### config.mk
export PLATFORM = ihp-sg13g2
export DESIGN_NAME = dac8411_receiver_flat
export DESIGN_NICKNAME = d
export VERILOG_FILES = /design/src/rtl/dac8411_receiver_if.sv /design/src/rtl/dac8411_receiver.sv /design/src/flat_wrapper.sv
export SDC_FILE = /design/constraint.sdc
export NUM_CORES = 1
export LEC_CHECK = 0
export BUFFER_PORTS_ARGS = -buffer_cell sg13g2_buf_4
export CAP_MARGIN = 20
export CORE_MARGIN = 35
export CORE_UTILIZATION = 40
export CTS_CLUSTER_DIAMETER = 100
export DETAILED_ROUTE_END_ITERATION = 8
export PLACE_DENSITY_LB_ADDON = 0.1
export SKIP_LAST_GASP = 1
export SYNTH_ARGS = -nofsm -noshare
export SYNTH_HDL_FRONTEND = slang
export SYNTH_SLANG_ARGS = --single-unit
### constraint.sdc
create_clock -name clk -period 1.2 [get_ports clk]
set_input_delay 0.24 -clock clk [delete_from_list [all_inputs] [get_ports clk]]
set_output_delay 0.24 -clock clk [all_outputs]
set_load 0.05 [all_outputs]
### src/rtl/dac8411_receiver_if.sv
// Three-wire DAC8411 serial bus (sclk, syncn, sdin) shared by writer and receiver.
interface dac8411_receiver_if;
  logic sclk;
  logic syncn;
  logic sdin;

  modport master (output sclk, output syncn, output sdin);
  modport slave  (input  sclk, input  syncn, input  sdin);
endinterface

### src/rtl/dac8411_receiver.sv
// DAC8411 serial receiver: oversamples the bus in the clk domain, decodes 24-bit
// frames into PD mode and DAC code, and publishes each completed write.
module dac8411_receiver #(
  parameter int DAC_WIDTH   = 16,
  parameter int FRAME_BITS  = 24,
  parameter int SYNC_STAGES = 2
) (
  input  logic                 clk,
  input  logic                 aresetn,
  dac8411_receiver_if.slave    bus,
  output logic [DAC_WIDTH-1:0] dac_code,
  output logic [1:0]           pd_mode,
  output logic                 code_valid,
  output logic                 frame_error,
  output logic                 busy
);

  typedef enum logic [1:0] {
    IDLE    = 2'd0,
    SHIFT   = 2'd1,
    WAIT_HI = 2'd2
  } state_t;

  logic [SYNC_STAGES-1:0] sclk_sync_r;
  logic [SYNC_STAGES-1:0] syncn_sync_r;
  logic [SYNC_STAGES-1:0] sdin_sync_r;
  logic                   sclk_prev_r;
  logic                   syncn_prev_r;
  logic [SYNC_STAGES:0]   vld_r;

  logic                   sclk_s;
  logic                   syncn_s;
  logic                   sdin_s;
  logic                   sclk_fall_s;
  logic                   syncn_fall_s;
  logic [FRAME_BITS-1:0]  shift_nxt_s;

  state_t                 state_r;
  logic [FRAME_BITS-1:0]  shift_r;
  logic [4:0]             bit_cnt_r;
  logic [DAC_WIDTH-1:0]   dac_code_r;
  logic [1:0]             pd_mode_r;
  logic                   code_valid_r;
  logic                   frame_error_r;
  logic                   busy_r;

  // Input synchronizers, previous-value flops and a fill marker for the chain
  always_ff @(posedge clk or negedge aresetn) begin
    if (!aresetn) begin
      sclk_sync_r  <= {SYNC_STAGES{1'b1}};
      syncn_sync_r <= {SYNC_STAGES{1'b1}};
      sdin_sync_r  <= {SYNC_STAGES{1'b1}};
      sclk_prev_r  <= 1'b1;
      syncn_prev_r <= 1'b1;
      vld_r        <= {(SYNC_STAGES+1){1'b0}};
    end else begin
      sclk_sync_r  <= {sclk_sync_r[SYNC_STAGES-2:0], bus.sclk};
      syncn_sync_r <= {syncn_sync_r[SYNC_STAGES-2:0], bus.syncn};
      sdin_sync_r  <= {sdin_sync_r[SYNC_STAGES-2:0], bus.sdin};
      sclk_prev_r  <= sclk_sync_r[SYNC_STAGES-1];
      syncn_prev_r <= syncn_sync_r[SYNC_STAGES-1];
      vld_r        <= {vld_r[SYNC_STAGES-1:0], 1'b1};
    end
  end

  // Edge detection and next shift value
  always_comb begin
    sclk_s      = sclk_sync_r[SYNC_STAGES-1];
    syncn_s     = syncn_sync_r[SYNC_STAGES-1];
    sdin_s      = sdin_sync_r[SYNC_STAGES-1];
    sclk_fall_s = ~sclk_s & sclk_prev_r;
    // The reset value 1 in the chain is not a real observation: a syncn held low
    // through reset must not look like a frame start once the chain fills.
    syncn_fall_s = ~syncn_s & syncn_prev_r & vld_r[SYNC_STAGES];
    shift_nxt_s  = {shift_r[FRAME_BITS-2:0], sdin_s};
  end

  // Frame FSM with registered outputs
  always_ff @(posedge clk or negedge aresetn) begin
    if (!aresetn) begin
      state_r       <= IDLE;
      shift_r       <= {FRAME_BITS{1'b0}};
      bit_cnt_r     <= 5'd0;
      dac_code_r    <= {DAC_WIDTH{1'b0}};
      pd_mode_r     <= 2'b00;
      code_valid_r  <= 1'b0;
      frame_error_r <= 1'b0;
      busy_r        <= 1'b0;
    end else begin
      code_valid_r  <= 1'b0;
      frame_error_r <= 1'b0;
      case (state_r)
        IDLE: begin
          if (syncn_fall_s) begin
            state_r   <= SHIFT;
            shift_r   <= {FRAME_BITS{1'b0}};
            bit_cnt_r <= 5'd0;
            busy_r    <= 1'b1;
          end else begin
            busy_r    <= 1'b0;
          end
        end
        SHIFT: begin
          // Abort is judged on the delayed syncn so a rise coinciding with the
          // last sclk edge still commits.
          if (sclk_fall_s && (bit_cnt_r == 5'(FRAME_BITS-1))) begin
            shift_r      <= shift_nxt_s;
            bit_cnt_r    <= bit_cnt_r + 5'd1;
            pd_mode_r    <= shift_nxt_s[FRAME_BITS-1 -: 2];
            dac_code_r   <= shift_nxt_s[FRAME_BITS-3 -: DAC_WIDTH];
            code_valid_r <= 1'b1;
            busy_r       <= 1'b0;
            state_r      <= syncn_s ? IDLE : WAIT_HI;
          end else if (syncn_prev_r) begin
            frame_error_r <= 1'b1;
            busy_r        <= 1'b0;
            state_r       <= IDLE;
          end else if (sclk_fall_s) begin
            shift_r   <= shift_nxt_s;
            bit_cnt_r <= bit_cnt_r + 5'd1;
          end
        end
        WAIT_HI: begin
          busy_r <= 1'b0;
          if (syncn_s) begin
            state_r <= IDLE;
          end
        end
        default: begin
          state_r <= IDLE;
          busy_r  <= 1'b0;
        end
      endcase
    end
  end

  assign dac_code    = dac_code_r;
  assign pd_mode     = pd_mode_r;
  assign code_valid  = code_valid_r;
  assign frame_error = frame_error_r;
  assign busy        = busy_r;

endmodule

### src/flat_wrapper.sv
// flat-port wrapper written by rule: the top's interface ports become plain ports
module dac8411_receiver_flat 
#(
  parameter int DAC_WIDTH   = 16,
  parameter int FRAME_BITS  = 24,
  parameter int SYNC_STAGES = 2
)
  (clk, aresetn, dac_code, pd_mode, code_valid, frame_error, busy, bus_sclk, bus_syncn, bus_sdin);
  dac8411_receiver_if bus_i ();
  input  logic clk;
  input  logic aresetn;
  output logic [DAC_WIDTH-1:0] dac_code;
  output logic [1:0] pd_mode;
  output logic code_valid;
  output logic frame_error;
  output logic busy;
  input wire logic [$bits(bus_i.sclk)-1:0] bus_sclk;
  input wire logic [$bits(bus_i.syncn)-1:0] bus_syncn;
  input wire logic [$bits(bus_i.sdin)-1:0] bus_sdin;
  assign bus_i.sclk = bus_sclk;
  assign bus_i.syncn = bus_syncn;
  assign bus_i.sdin = bus_sdin;
  dac8411_receiver #(.DAC_WIDTH(DAC_WIDTH), .FRAME_BITS(FRAME_BITS), .SYNC_STAGES(SYNC_STAGES)) u_core (.clk(clk), .aresetn(aresetn), .bus(bus_i), .dac_code(dac_code), .pd_mode(pd_mode), .code_valid(code_valid), .frame_error(frame_error), .busy(busy));
endmodule
# After elaboration in Yosys (flattened, before gate mapping)
# Index checks and enable logic that the tools add are counted.
[classes]
add_sub_neg = 1
bitwise = 5
n_eq_ne = 8
reduce_logical = 6
mux = 25
[ops]
columns = ["op", "count"]
rows = [
  ["23-bit two-way mux", 4],
  ["23-bit case mux with 2 select lines", 1],
  ["5-bit two-way mux", 4],
  ["2-bit two-way mux", 5],
  ["5-bit case mux with 2 select lines", 1],
  ["1-bit two-way mux", 8],
  ["3-bit by 1-bit != test with 1-bit output (second input constant)", 2],
  ["2-bit case mux with 3 select lines", 1],
  ["5-bit by 1-bit adder with 5-bit output (second input constant)", 1],
  ["5-bit == test (second input constant)", 1],
  ["2-bit by 1-bit != test with 1-bit output (second input constant)", 2],
  ["4-bit AND reduction", 1],
  ["1-bit AND", 3],
  ["3-bit != test (second input constant)", 1],
  ["3-bit AND reduction", 1],
  ["2-bit by 1-bit == test with 1-bit output (second input constant)", 1],
  ["2-bit == test (second input constant)", 1],
  ["2-bit logical NOT", 1],
  ["1-bit NOT", 2],
  ["1-bit case mux with 2 select lines", 1],
  ["2-bit AND reduction", 1],
  ["2-bit nonzero test", 1],
  ["1-bit logical AND", 1],
]
[word_totals]
register_bits = 62
wordCells = 59
out_inout_bits = 21

# Longest topological paths before layout
# Gate-level depths: netlist of run 1.
[logic_depth]
word_depth = 6
depth_mapped = 8
mapped_depth_nobuf = 5

# Worst setup path before layout of run 1
# OpenSTA, ideal clock, no wires.
[synth_timing]
path_type = "reg-to-reg"
start = "register u_core.bit_cnt_r[0]"
end = "register u_core.shift_r[14]"
path_stages_with_launch = 8
arrival_ns = 1.066
synth_period_minus_slack_ns = 1.194
n_path_buf = 2
path_slack_ns = 0.006
cell_sequence = "dfrbpq_1 -> nand3_1 -> nor4_2 -> or3_1 -> buf_2 -> buf_2 -> nand3_1 -> o21ai_1"
[synth_between]
elab_chain_cells = 4
word_cells_on_any_way = 7
[synth_rtl]
columns = ["element", "line", "text"]
rows = [
  ["start, declared", "dac8411_receiver.sv:40", "logic [4:0] bit_cnt_r;"],
  ["start signal, assigned", "dac8411_receiver.sv:108", "bit_cnt_r <= bit_cnt_r + 5'd1;"],
  ["start signal, assigned", "dac8411_receiver.sv:120", "bit_cnt_r <= bit_cnt_r + 5'd1;"],
  ["5-bit == test *", "dac8411_receiver.sv:106", "if (sclk_fall_s && (bit_cnt_r == 5'(FRAME_BITS-1))) begin"],
  ["1-bit logical AND *", "dac8411_receiver.sv:106", ""],
  ["3-bit != test (no line) (tied with other cells)", "--", ""],
  ["4-bit AND reduction (no line) / 23-bit case mux with 2 select lines (equally long branches)", "--", ""],
  ["end signal, assigned", "dac8411_receiver.sv:96", "shift_r <= {FRAME_BITS{1'b0}};"],
  ["end signal, assigned", "dac8411_receiver.sv:107", "shift_r <= shift_nxt_s;"],
  ["end signal, assigned", "dac8411_receiver.sv:119", "shift_r <= shift_nxt_s;"],
  ["end, declared", "dac8411_receiver.sv:39", "logic [FRAME_BITS-1:0] shift_r;"],
]
# Every way passes the cells marked *; elsewhere a longest branch is shown, timed or not.
# A chain may end at the register's enable or synchronous reset.

# Worst setup path in the final report of run 1
[layout_timing]
start = "register u_core.state_r[0]"
end = "register u_core.shift_r[16]"
[layout_between]
elab_chain_cells = 3
word_cells_on_any_way = 8
[layout_rtl]
columns = ["element", "line", "text"]
rows = [
  ["start, declared", "dac8411_receiver.sv:38", "state_t state_r;"],
  ["start signal, assigned", "dac8411_receiver.sv:113", "state_r <= syncn_s ? IDLE : WAIT_HI;"],
  ["2-bit by 1-bit == test with 1-bit output / 2-bit logical NOT (equally long branches)", "dac8411_receiver.sv:92", "case (state_r)"],
  ["3-bit != test (no line) (tied with other cells)", "--", ""],
  ["4-bit AND reduction (no line)", "--", ""],
]
# Several ways; a longest one is shown, not always the timed one.

==> flow_metrics.env, run 1 <==
export IMPL_synth_xor_area_share_pct=0
export IMPL_ir_worst_vdd_mv=6.85
export IMPL_overflow=0
export IMPL_worstSetupStartpoint="u_core.state_r[0]"
export IMPL_multi_input_area_um2=1130
export IMPL_synthesis_nets=208
export IMPL_die_y_um=175
export IMPL_setup_viol=0
export IMPL_ys_seq_area_share_pct=69.1
export IMPL_hold_viol_final=0
export IMPL_grt_pass1_vias=1703
export IMPL_placed_area_um2=5000
export IMPL_post_route_util_pct=51.6
export IMPL_violations="max-fanout violations"
export IMPL_rr_endpoint="u_core.shift_r[16]"
export IMPL_gp_congestion=0.477
export IMPL_yosysTopAreaCell="dfrbpq_1"
export IMPL_yosys_warnings=1
export IMPL_clockBufferDepth=2
export IMPL_cts_tree="done"
export IMPL_r2r_start="u_core.state_r[0]"
export IMPL_syn_inst=203
export IMPL_num_rows=27
export IMPL_yosysMostFrequentCell="dfrbpq_1"
export IMPL_wl_per_cell_um=25.7
export IMPL_path_max_fanout=6
export IMPL_worstSkewPairLatency_ns=0.33
export IMPL_crit_end="u_core.shift_r[16]"
export IMPL_dp_hpwl_um=5210
export IMPL_fp_coreArea_um2=10700
export IMPL_leakagePower_nw=363
export IMPL_hold_path_class="in2reg"
export IMPL_io_buffers=25
export IMPL_regToRegSetupSlack_ns=0.05
export IMPL_grt_use_total_pct=3.32
export IMPL_cellPowerDensity_nw_per_um2=827
export IMPL_synth_compound_area_share_pct=7.38
export IMPL_rsz0062_at_grt="true"
export IMPL_yosys_area_share_simple_pct=10.6
export IMPL_fin_nets=280
export IMPL_area_growth_synth_to_final_pct=25.4
export IMPL_start_kind="flop"
export IMPL_grt_max_degree=17
export IMPL_syn_area_per_cell_um2=21.7
export IMPL_wl_metal3_um=3300
export IMPL_fmax_mhz=873
export IMPL_cts_buffers=17
export IMPL_worstHoldPathCells=2
export IMPL_fin_crit_ns=1.15
export IMPL_via_per_inst=5.76
export IMPL_num_vias=1583
export IMPL_cts_max_level=4
export IMPL_root_buffer="buf_4"
export IMPL_drt_iter0_drc=62
export IMPL_pin_count=26
export IMPL_nWellTaps=0
export IMPL_fill_cells=583
export IMPL_cap_violations=0
export IMPL_yosys_most_used_dff="dfrbpq_1"
export IMPL_synthDistinctLibCells=23
export IMPL_synth_common_cells="62 x dfrbpq_1, 31 x o21ai_1, 28 x inv_1"
export IMPL_r2r_cells=7
export IMPL_antenna_found_initial=0
export IMPL_dr_pass1_iters=4
export IMPL_skew_ns=0.00193
export IMPL_synth_area_leaders="dfrbpq_1 69%, mux2_1 7.4%, o21ai_1 6.4%"
export IMPL_synth_area_mux_share_pct=7.43
export IMPL_cts_sinks=62
export IMPL_finalCritPeriodShare_pct=95.5
export IMPL_required_ns=1.40
export IMPL_register_area_um2=3040
export IMPL_slew_headroom_pct=89.0
export IMPL_worst_ep_arrival_time_ns=1.34
export IMPL_metal4WireLength_um=11
export IMPL_fin_area_um2=5510
export IMPL_die_x_um=175
export IMPL_status="finished, violations left"
export IMPL_drv_fanout=1
export IMPL_ant_nets=0
export IMPL_initial_core_util_pct=41.2
export IMPL_synth_top_area_share_pct=69.1
export IMPL_routed_wl_um=7070
export IMPL_criticalPathCategory="reg2reg"
export IMPL_crit_path_end_kind="flop"
export IMPL_grt_pass1_wl_um=11200
export IMPL_layout_drive_gt1_share_pct=23.3
export IMPL_antenna_cells=0
export IMPL_synth_comb_area_leader="simple AND/OR/NAND/NOR gates"
export IMPL_die_area_um2=30600
export IMPL_slew_viol_final=0
export IMPL_drc=0
export IMPL_wl_metal2_um=3760
export IMPL_syn_area_um2=4400
export IMPL_clkTransAtPathRegs_ns=0.03
export IMPL_synth_seq_cells=62
export IMPL_worstMarginPinSlew_ns=0.276
[state kept, by name (all words and copies together), names as in the netlist]
register / count
u_core.shift_r: 23
u_core.dac_code: 16
u_core.bit_cnt_r: 5
u_core.vld_r: 3
u_core.pd_mode: 2
u_core.sclk_sync_r: 2
u_core.sdin_sync_r: 2
u_core.state_r: 2
u_core.syncn_sync_r: 2
u_core.busy: 1
u_core.code_valid: 1
u_core.frame_error: 1
u_core.sclk_prev_r: 1
u_core.syncn_prev_r: 1
[worst max-delay path, cell delays in order, from the launching register on]
cell	delay, ns
dfrbpq_1	0.21
nor2b_2	0.13
and4_1	0.17
or3_1	0.16
buf_8	0.11
buf_4	0.10
nand3_1	0.08
o21ai_1	0.06
[per-layer routing]
layer   global-route usage, %  vias up  part of all wire, %
Metal1                      -      875                    -
Metal4                      0        0                 0.16
Metal5                      0        -                    0
Metal3                   5.76        6                   47
Metal2                   7.69      702                   53
[final cells by class]
type	count	area share, %
flip-flops and latches	62	55.1
tie cells	1	0.132
clock inverters	2	0.197
repair buffers	63	14.1
multi-input cells	102	20.6
clock buffers	17	7.11
inverters	28	2.76
[per-stage QoR]
step	power [mW]	setup WS, ns	cells	setup TNS [ns]	hold WS [ns]
2_1_floorplan	2.92	0.00630	203	0	0.184
3_3_place_gp	3.00	-0.00379	252	-0.0210	0.184
3_5_place_dp	3.01	-0.0220	252	-0.129	0.187
4_1_cts	4.58	0.0132	271	0	0.0178
5_1_grt	4.69	-0.0264	275	-0.107	0.000294
6_report	4.56	0.0544	275	0	0.0281
[placed cells by master, fill, tap and decap left out]
master	n
nor2b_2	1
nand4_1	1
nor3_1	3
nor4_2	1
and2_1	2
nand2_2	1
buf_4	27
buf_8	20
tiehi	1
nor4_1	1
buf_1	19
nor2_1	3
dfrbpq_1	62
dlygate4sd3_1	1
o21ai_1	31
or3_1	1
buf_16	1
or2_1	2
a21o_1	2
nor3_2	1
mux2_1	18
nand2_1	1
and4_1	1
nand3_1	24
nand2b_1	4
nand3b_1	2
buf_2	12
a21oi_1	2
inv_1	30
[where the power goes]
group / switching, mW / internal (mW)
Combinational: 0.0946 / 0.0663
Clock: 0.554 / 1.01
Sequential: 0.0105 / 2.83
Total: 0.659 / 3.90
[logic make-up (layout without fill, tap and decap cells)]
| group | after synthesis | after routing |
|---|---|---|
| DFF | 62 | 62 |
| AOI/OAI and AO/OA | 35 | 35 |
| buffers and inverters | 38 | 110 |
| muxes | 18 | 18 |
| other | 1 | 1 |
| and+or+nand+nor | 49 | 49 |
[how the worst min path moves through the flow]
stage                                   to             startpoint  slack, ns
floorplan            u_core.sclk_sync_r[1]  u_core.sclk_sync_r[0]       0.18
global placement     u_core.sdin_sync_r[1]  u_core.sdin_sync_r[0]       0.18
detailed placement   u_core.sclk_sync_r[1]  u_core.sclk_sync_r[0]       0.19
CTS                  u_core.sclk_sync_r[0]               bus_sclk       0.02
global route        u_core.syncn_sync_r[0]              bus_syncn     0.0003
finish               u_core.sdin_sync_r[0]               bus_sdin       0.03
[timing repair]
action | 4_1_cts | 5_1_grt
resized for setup | 3 | 8
hold buffers | 0 | 1
endpoints found under the hold margin | 0 | 1
cloned | 0 | 0
pin swaps | 0 | 8
setup endpoints to repair | 13 | 26
setup buffers | 0 | 4
(Power assumes the default switching activity.)
==> inputs of run 2 (changes only) <==
CORE_UTILIZATION = 51   (was 40)
==> flow_metrics.env, run 2 (synthesis gave the netlist of run 1 again) <==
export IMPL_wl_per_cell_um=26.2
export IMPL_hold_start="bus_sdin"
export IMPL_cts_sinks=62
export IMPL_slew_viol_final=0
export IMPL_area_growth_synth_to_final_pct=27.1
export IMPL_fin_nets=288
export IMPL_cellPowerDensity_nw_per_um2=818
export IMPL_largest_reg_flops=23
export IMPL_num_vias=1671
export IMPL_antenna_cells=0
export IMPL_io_buffers=25
export IMPL_final_common_cell="dfrbpq_1"
export IMPL_antenna_found_initial=0
export IMPL_status="finished, violations left"
export IMPL_crit_path_end_kind="flop"
export IMPL_regToRegSetupSlack_ns=0.04
export IMPL_hold_buffers=0
export IMPL_root_buffer="buf_4"
export IMPL_violations="max-fanout violations"
export IMPL_power_mw=4.57
export IMPL_criticalPathCategory="reg2reg"
export IMPL_wl_metal3_um=3210
export IMPL_die_area_um2=26500
export IMPL_fmax_mhz=861
export IMPL_initial_core_util_pct=54.6
export IMPL_regMostFlops="u_core.shift_r"
export IMPL_via_per_inst=5.90
export IMPL_grt_max_degree=17
export IMPL_wl_metal2_um=4130
export IMPL_hold_path_class="in2reg"
export IMPL_skew_ns=0.00480
export IMPL_dr_pass1_iters=4
export IMPL_nWellTaps=0
export IMPL_tns_ns=0
export IMPL_clockBufferDepth=2
export IMPL_cts_buffers=17
export IMPL_mostFrequentLayoutCells="59 x dfrbpq_1, 31 x o21ai_1, 30 x inv_1, 30 x buf_1, 28 x buf_4"
export IMPL_final_cells=283
export IMPL_drv_fanout=1
export IMPL_num_rows=23
export IMPL_die_x_um=163
export IMPL_fp_coreArea_um2=8050
export IMPL_worstSetupStartpoint="u_core.state_r[0]"
export IMPL_finalCritPeriodShare_pct=96.7
export IMPL_drc=0
export IMPL_overflow=0
export IMPL_die_y_um=163
export IMPL_rsz0062_at_grt="true"
export IMPL_cts_tree="done"
export IMPL_routed_wl_um=7410
export IMPL_worstMarginPinSlew_ns=0.235
export IMPL_leakagePower_nw=199
export IMPL_grt_use_total_pct=3.90
export IMPL_hold_viol_final=0
export IMPL_grt_pass1_wl_um=11400
export IMPL_fill_cells=354
export IMPL_dpl_cell_count=257
export IMPL_r2r_start="u_core.state_r[0]"
export IMPL_ir_worst_vdd_mv=14.0
export IMPL_slew_headroom_pct=90.6
export IMPL_start_kind="flop"
export IMPL_gp_congestion=0.486
export IMPL_metal4WireLength_um=75
export IMPL_pin_count=26
export IMPL_drt_iter0_drc=64
export IMPL_layout_drive_gt1_share_pct=23.0
export IMPL_clkTransAtPathRegs_ns=0.03
export IMPL_required_ns=1.39
export IMPL_setup_viol=0
export IMPL_cap_violations=0
export IMPL_cts_max_level=4
export IMPL_grt_pass1_vias=1777
export IMPL_path_max_fanout=4
export IMPL_worstSkewPairLatency_ns=0.33
export IMPL_fin_crit_ns=1.16
export IMPL_ant_nets=0
export IMPL_worst_ep_arrival_time_ns=1.35
export IMPL_dp_hpwl_um=5530
==> run 2: layout make-up <==
cell class | instances | area, um2 | area share (%)
flip-flops and latches | 62 | 3040 | 54.4
repair buffers | 71 | 853 | 15.3
clock buffers | 17 | 392 | 7.01
tie cells | 1 | 7.26 | 0.130
clock inverters | 2 | 10.9 | 0.195
inverters | 28 | 152 | 2.73
multi-input cells | 102 | 1130 | 20.3
==> run 2: power by group <==
part           internal, mW  total, mW  switching (mW)
logic                0.0693      0.166          0.0966
registers              2.83       2.84          0.0102
clock network          1.01       1.57           0.562
==> run 2: through the flow <==
| stage | util [%] | hold WS [ns] | worst slack (ns) | area [um2] |
|---|---|---|---|---|
| after floorplan | - | 0.184 | 0.00630 | 4400 |
| after global placement | 62.5 | 0.184 | -0.0655 | 5040 |
| after detailed placement | 62.5 | 0.184 | -0.120 | 5040 |
| after CTS | 67.7 | 0.0211 | -0.00726 | 5450 |
| after global routing | 69.4 | 0.00255 | -0.0464 | 5590 |
| final | 69.4 | 0.0310 | 0.0390 | 5590 |
==> run 2: worst paths after layout <==
kind                                              end  cells past startpoint
worst min register to register        u_core.vld_r[1]                      0
min in group asynchronous           u_core.shift_r[9]                      1
max in group asynchronous          u_core.dac_code[0]                      3
worst max-delay path                u_core.shift_r[6]                      7
worst max register to register      u_core.shift_r[6]                      7
worst min-delay path            u_core.sdin_sync_r[0]                      2
==> run 2: what timing repair did <==
| item | 4_1_cts | 5_1_grt |
|---|---|---|
| setup buffers | 0 | 8 |
| endpoints found under the setup margin | 40 | 43 |
| gates resized for setup | 5 | 13 |
| pin swaps | 1 | 7 |
==> run 2: routing by layer <==
| layer | vias up | part of all wire [%] | track usage [%] |
|---|---|---|---|
| Metal1 | 893 | - | - |
| Metal3 | 23 | 43 | 6.52 |
| Metal2 | 755 | 56 | 9.37 |
| Metal5 | - | 0 | 0 |
| Metal4 | 0 | 1.0 | 0 |
==> run 2: critical path, cell delays in order (launching register included) <==
cell and delay (ns):
dfrbpq_1 0.20, nor2b_1 0.14, and4_1 0.20, or3_2 0.11
buf_2 0.12, buf_8 0.09, nand3_1 0.10, o21ai_1 0.06
==> inputs of run 3 (changes only) <==
ABC_AREA = 0   (was not set)
CTS_BUF_LIST = sg13g2_buf_4 sg13g2_buf_8 sg13g2_buf_16   (was not set)
==> flow_metrics.env, run 3 (synthesis gave the netlist of run 1 again) <==
export IMPL_required_ns=1.52
export IMPL_max_stage_delay_ns=0.21
export IMPL_drc=0
export IMPL_regMostFlops="u_core.shift_r"
export IMPL_die_area_um2=26500
export IMPL_start_kind="flop"
export IMPL_cts_buffers=17
export IMPL_slew_viol_final=0
export IMPL_grt_util_metal2_pct=9.46
export IMPL_cap_violations=0
export IMPL_cp_top_family="simple AND/OR/NAND/NOR gates"
export IMPL_fin_area_um2=5940
export IMPL_wl_metal3_um=3220
export IMPL_final_common_cell="dfrbpq_1"
export IMPL_wl_metal2_um=4050
export IMPL_drt_iter0_drc=83
export IMPL_placed_area_um2=5040
export IMPL_leakagePower_nw=190
export IMPL_tns_ns=0
export IMPL_fin_crit_ns=1.15
export IMPL_dpl_cell_count=257
export IMPL_initial_core_util_pct=54.6
export IMPL_gp_congestion=0.486
export IMPL_grt_use_metal4_pct=0
export IMPL_grt_max_degree=17
export IMPL_cts_tree="done"
export IMPL_dp_hpwl_um=5530
export IMPL_worstSetupStartpoint="u_core.state_r[0]"
export IMPL_clkTransAtPathRegs_ns=0.03
export IMPL_r2r_cells=6
export IMPL_slew_headroom_pct=87.3
export IMPL_antenna_cells=0
export IMPL_cp_depth=6
export IMPL_internal_power_mw=4.93
export IMPL_metal4WireLength_um=141
export IMPL_overflow=0
export IMPL_layout_drive_gt1_share_pct=21.8
export IMPL_fmax_mhz=867
export IMPL_fp_coreArea_um2=8050
export IMPL_ant_nets=0
export IMPL_grt_pass1_wl_um=11700
export IMPL_violations="max-fanout violations"
export IMPL_worstPathCellList="nor2b_1, and4_1, or3_2, buf_8, nand3_1, o21ai_1"
export IMPL_grt_busiest_layer="Metal2"
export IMPL_grt_pass1_vias=1803
export IMPL_area_growth_synth_to_final_pct=35.0
export IMPL_clkPwrFrac_pct=47.9
export IMPL_finalCritPeriodShare_pct=96.1
export IMPL_regToRegSetupSlack_ns=0.05
export IMPL_power_mw=5.75
export IMPL_grtUsagemetal3_pct=6.67
export IMPL_via_per_inst=5.87
export IMPL_criticalPathCategory="reg2reg"
export IMPL_dr_pass1_iters=5
export IMPL_p_sw_share_pct=14.4
export IMPL_setup_viol=0
export IMPL_fin_nets=289
export IMPL_cts_sinks=62
export IMPL_status="finished, violations left"
export IMPL_power_frac_comb_pct=2.9
export IMPL_nWellTaps=0
export IMPL_num_vias=1668
export IMPL_cellPowerDensity_nw_per_um2=969
export IMPL_root_buffer="buf_4"
export IMPL_rsz0062_at_grt="true"
export IMPL_antenna_found_initial=0
export IMPL_post_route_util_pct=73.7
export IMPL_hold_viol_final=0
export IMPL_grt_use_total_pct=3.96
export IMPL_whs_ns=0.0157
export IMPL_skew_ns=0.00695
export IMPL_r2r_start="u_core.state_r[0]"
export IMPL_setup_slack_ns=0.0464
export IMPL_path_buf_inv=1
export IMPL_num_rows=23
export IMPL_pin_count=26
export IMPL_die_x_um=163
export IMPL_mostFrequentLayoutCells="59 x dfrbpq_1, 31 x o21ai_1, 31 x buf_1"
export IMPL_die_y_um=163
export IMPL_routed_wl_um=7410
export IMPL_final_cells=284
export IMPL_crit_path_top_delay_cell="or3_2"
export IMPL_wl_per_cell_um=26.1
export IMPL_power_switching_mw=0.827
export IMPL_worstSkewPairLatency_ns=0.45
export IMPL_hold_path_class="in2async"
export IMPL_rr_endpoint="u_core.shift_r[12]"
export IMPL_cts_max_level=4
export IMPL_drv_fanout=1
export IMPL_largest_reg_flops=23
export IMPL_path_max_fanout=8
export IMPL_crit_path_end_kind="flop"
export IMPL_clockBufferDepth=2
export IMPL_worstMarginPinSlew_ns=0.319
export IMPL_worst_ep_arrival_time_ns=1.47
export IMPL_dp_slack_ns=-0.120
export IMPL_io_buffers=25
export IMPL_pwr_share_seq_pct=49.3
export IMPL_ir_worst_vdd_mv=8.98
run 3: routing by layer:
metal	share of wire (%)	vias up
Metal5	0	-
Metal4	1.9	0
Metal3	43	28
Metal2	55	741
Metal1	-	899
run 3: cell type report:
| cell class | count | area, um2 |
|---|---|---|
| Tie cell | 1 | 7.26 |
| Clock inverter | 2 | 10.9 |
| Timing Repair Buffer | 72 | 853 |
| Multi-Input combinational cell | 102 | 1130 |
| Fill cell | 312 | 2120 |
| Clock buffer | 17 | 740 |
| Sequential cell | 62 | 3040 |
| Inverter | 28 | 152 |
run 3: how the worst max path moves through the flow:
stage,slack (ns),to
floorplan,0.006,u_core.shift_r[14]
global placement,-0.07,u_core.dac_code[4]
detailed placement,-0.12,u_core.dac_code[7]
CTS,-0.01,u_core.bit_cnt_r[2]
global route,-0.04,u_core.shift_r[22]
finish,0.05,u_core.shift_r[12]
run 3: power by group through the flow:
stage,clock network (mW),registers [mW],logic [mW]
6_report,2.75,2.84,0.164
2_1_floorplan,0,2.87,0.0506
3_5_place_dp,0,2.86,0.146
4_1_cts,2.79,2.83,0.153
5_1_grt,2.88,2.84,0.178
3_3_place_gp,0,2.86,0.140
run 3: worst register-to-register path, stage by stage, from the launching register on:
cell and delay, ns:
dfrbpq_1 0.20, nor2b_1 0.13, and4_1 0.20, or3_2 0.21, buf_8 0.13, nand3_1 0.09
o21ai_1 0.06
run 3: repair_timing:
action	in CTS	in global routing
endpoints found under the setup margin	40	43
hold endpoints to repair	3	0
hold buffers	3	0
resized for setup	4	12
cloned	0	0
pin swaps	0	11
setup buffers	0	6
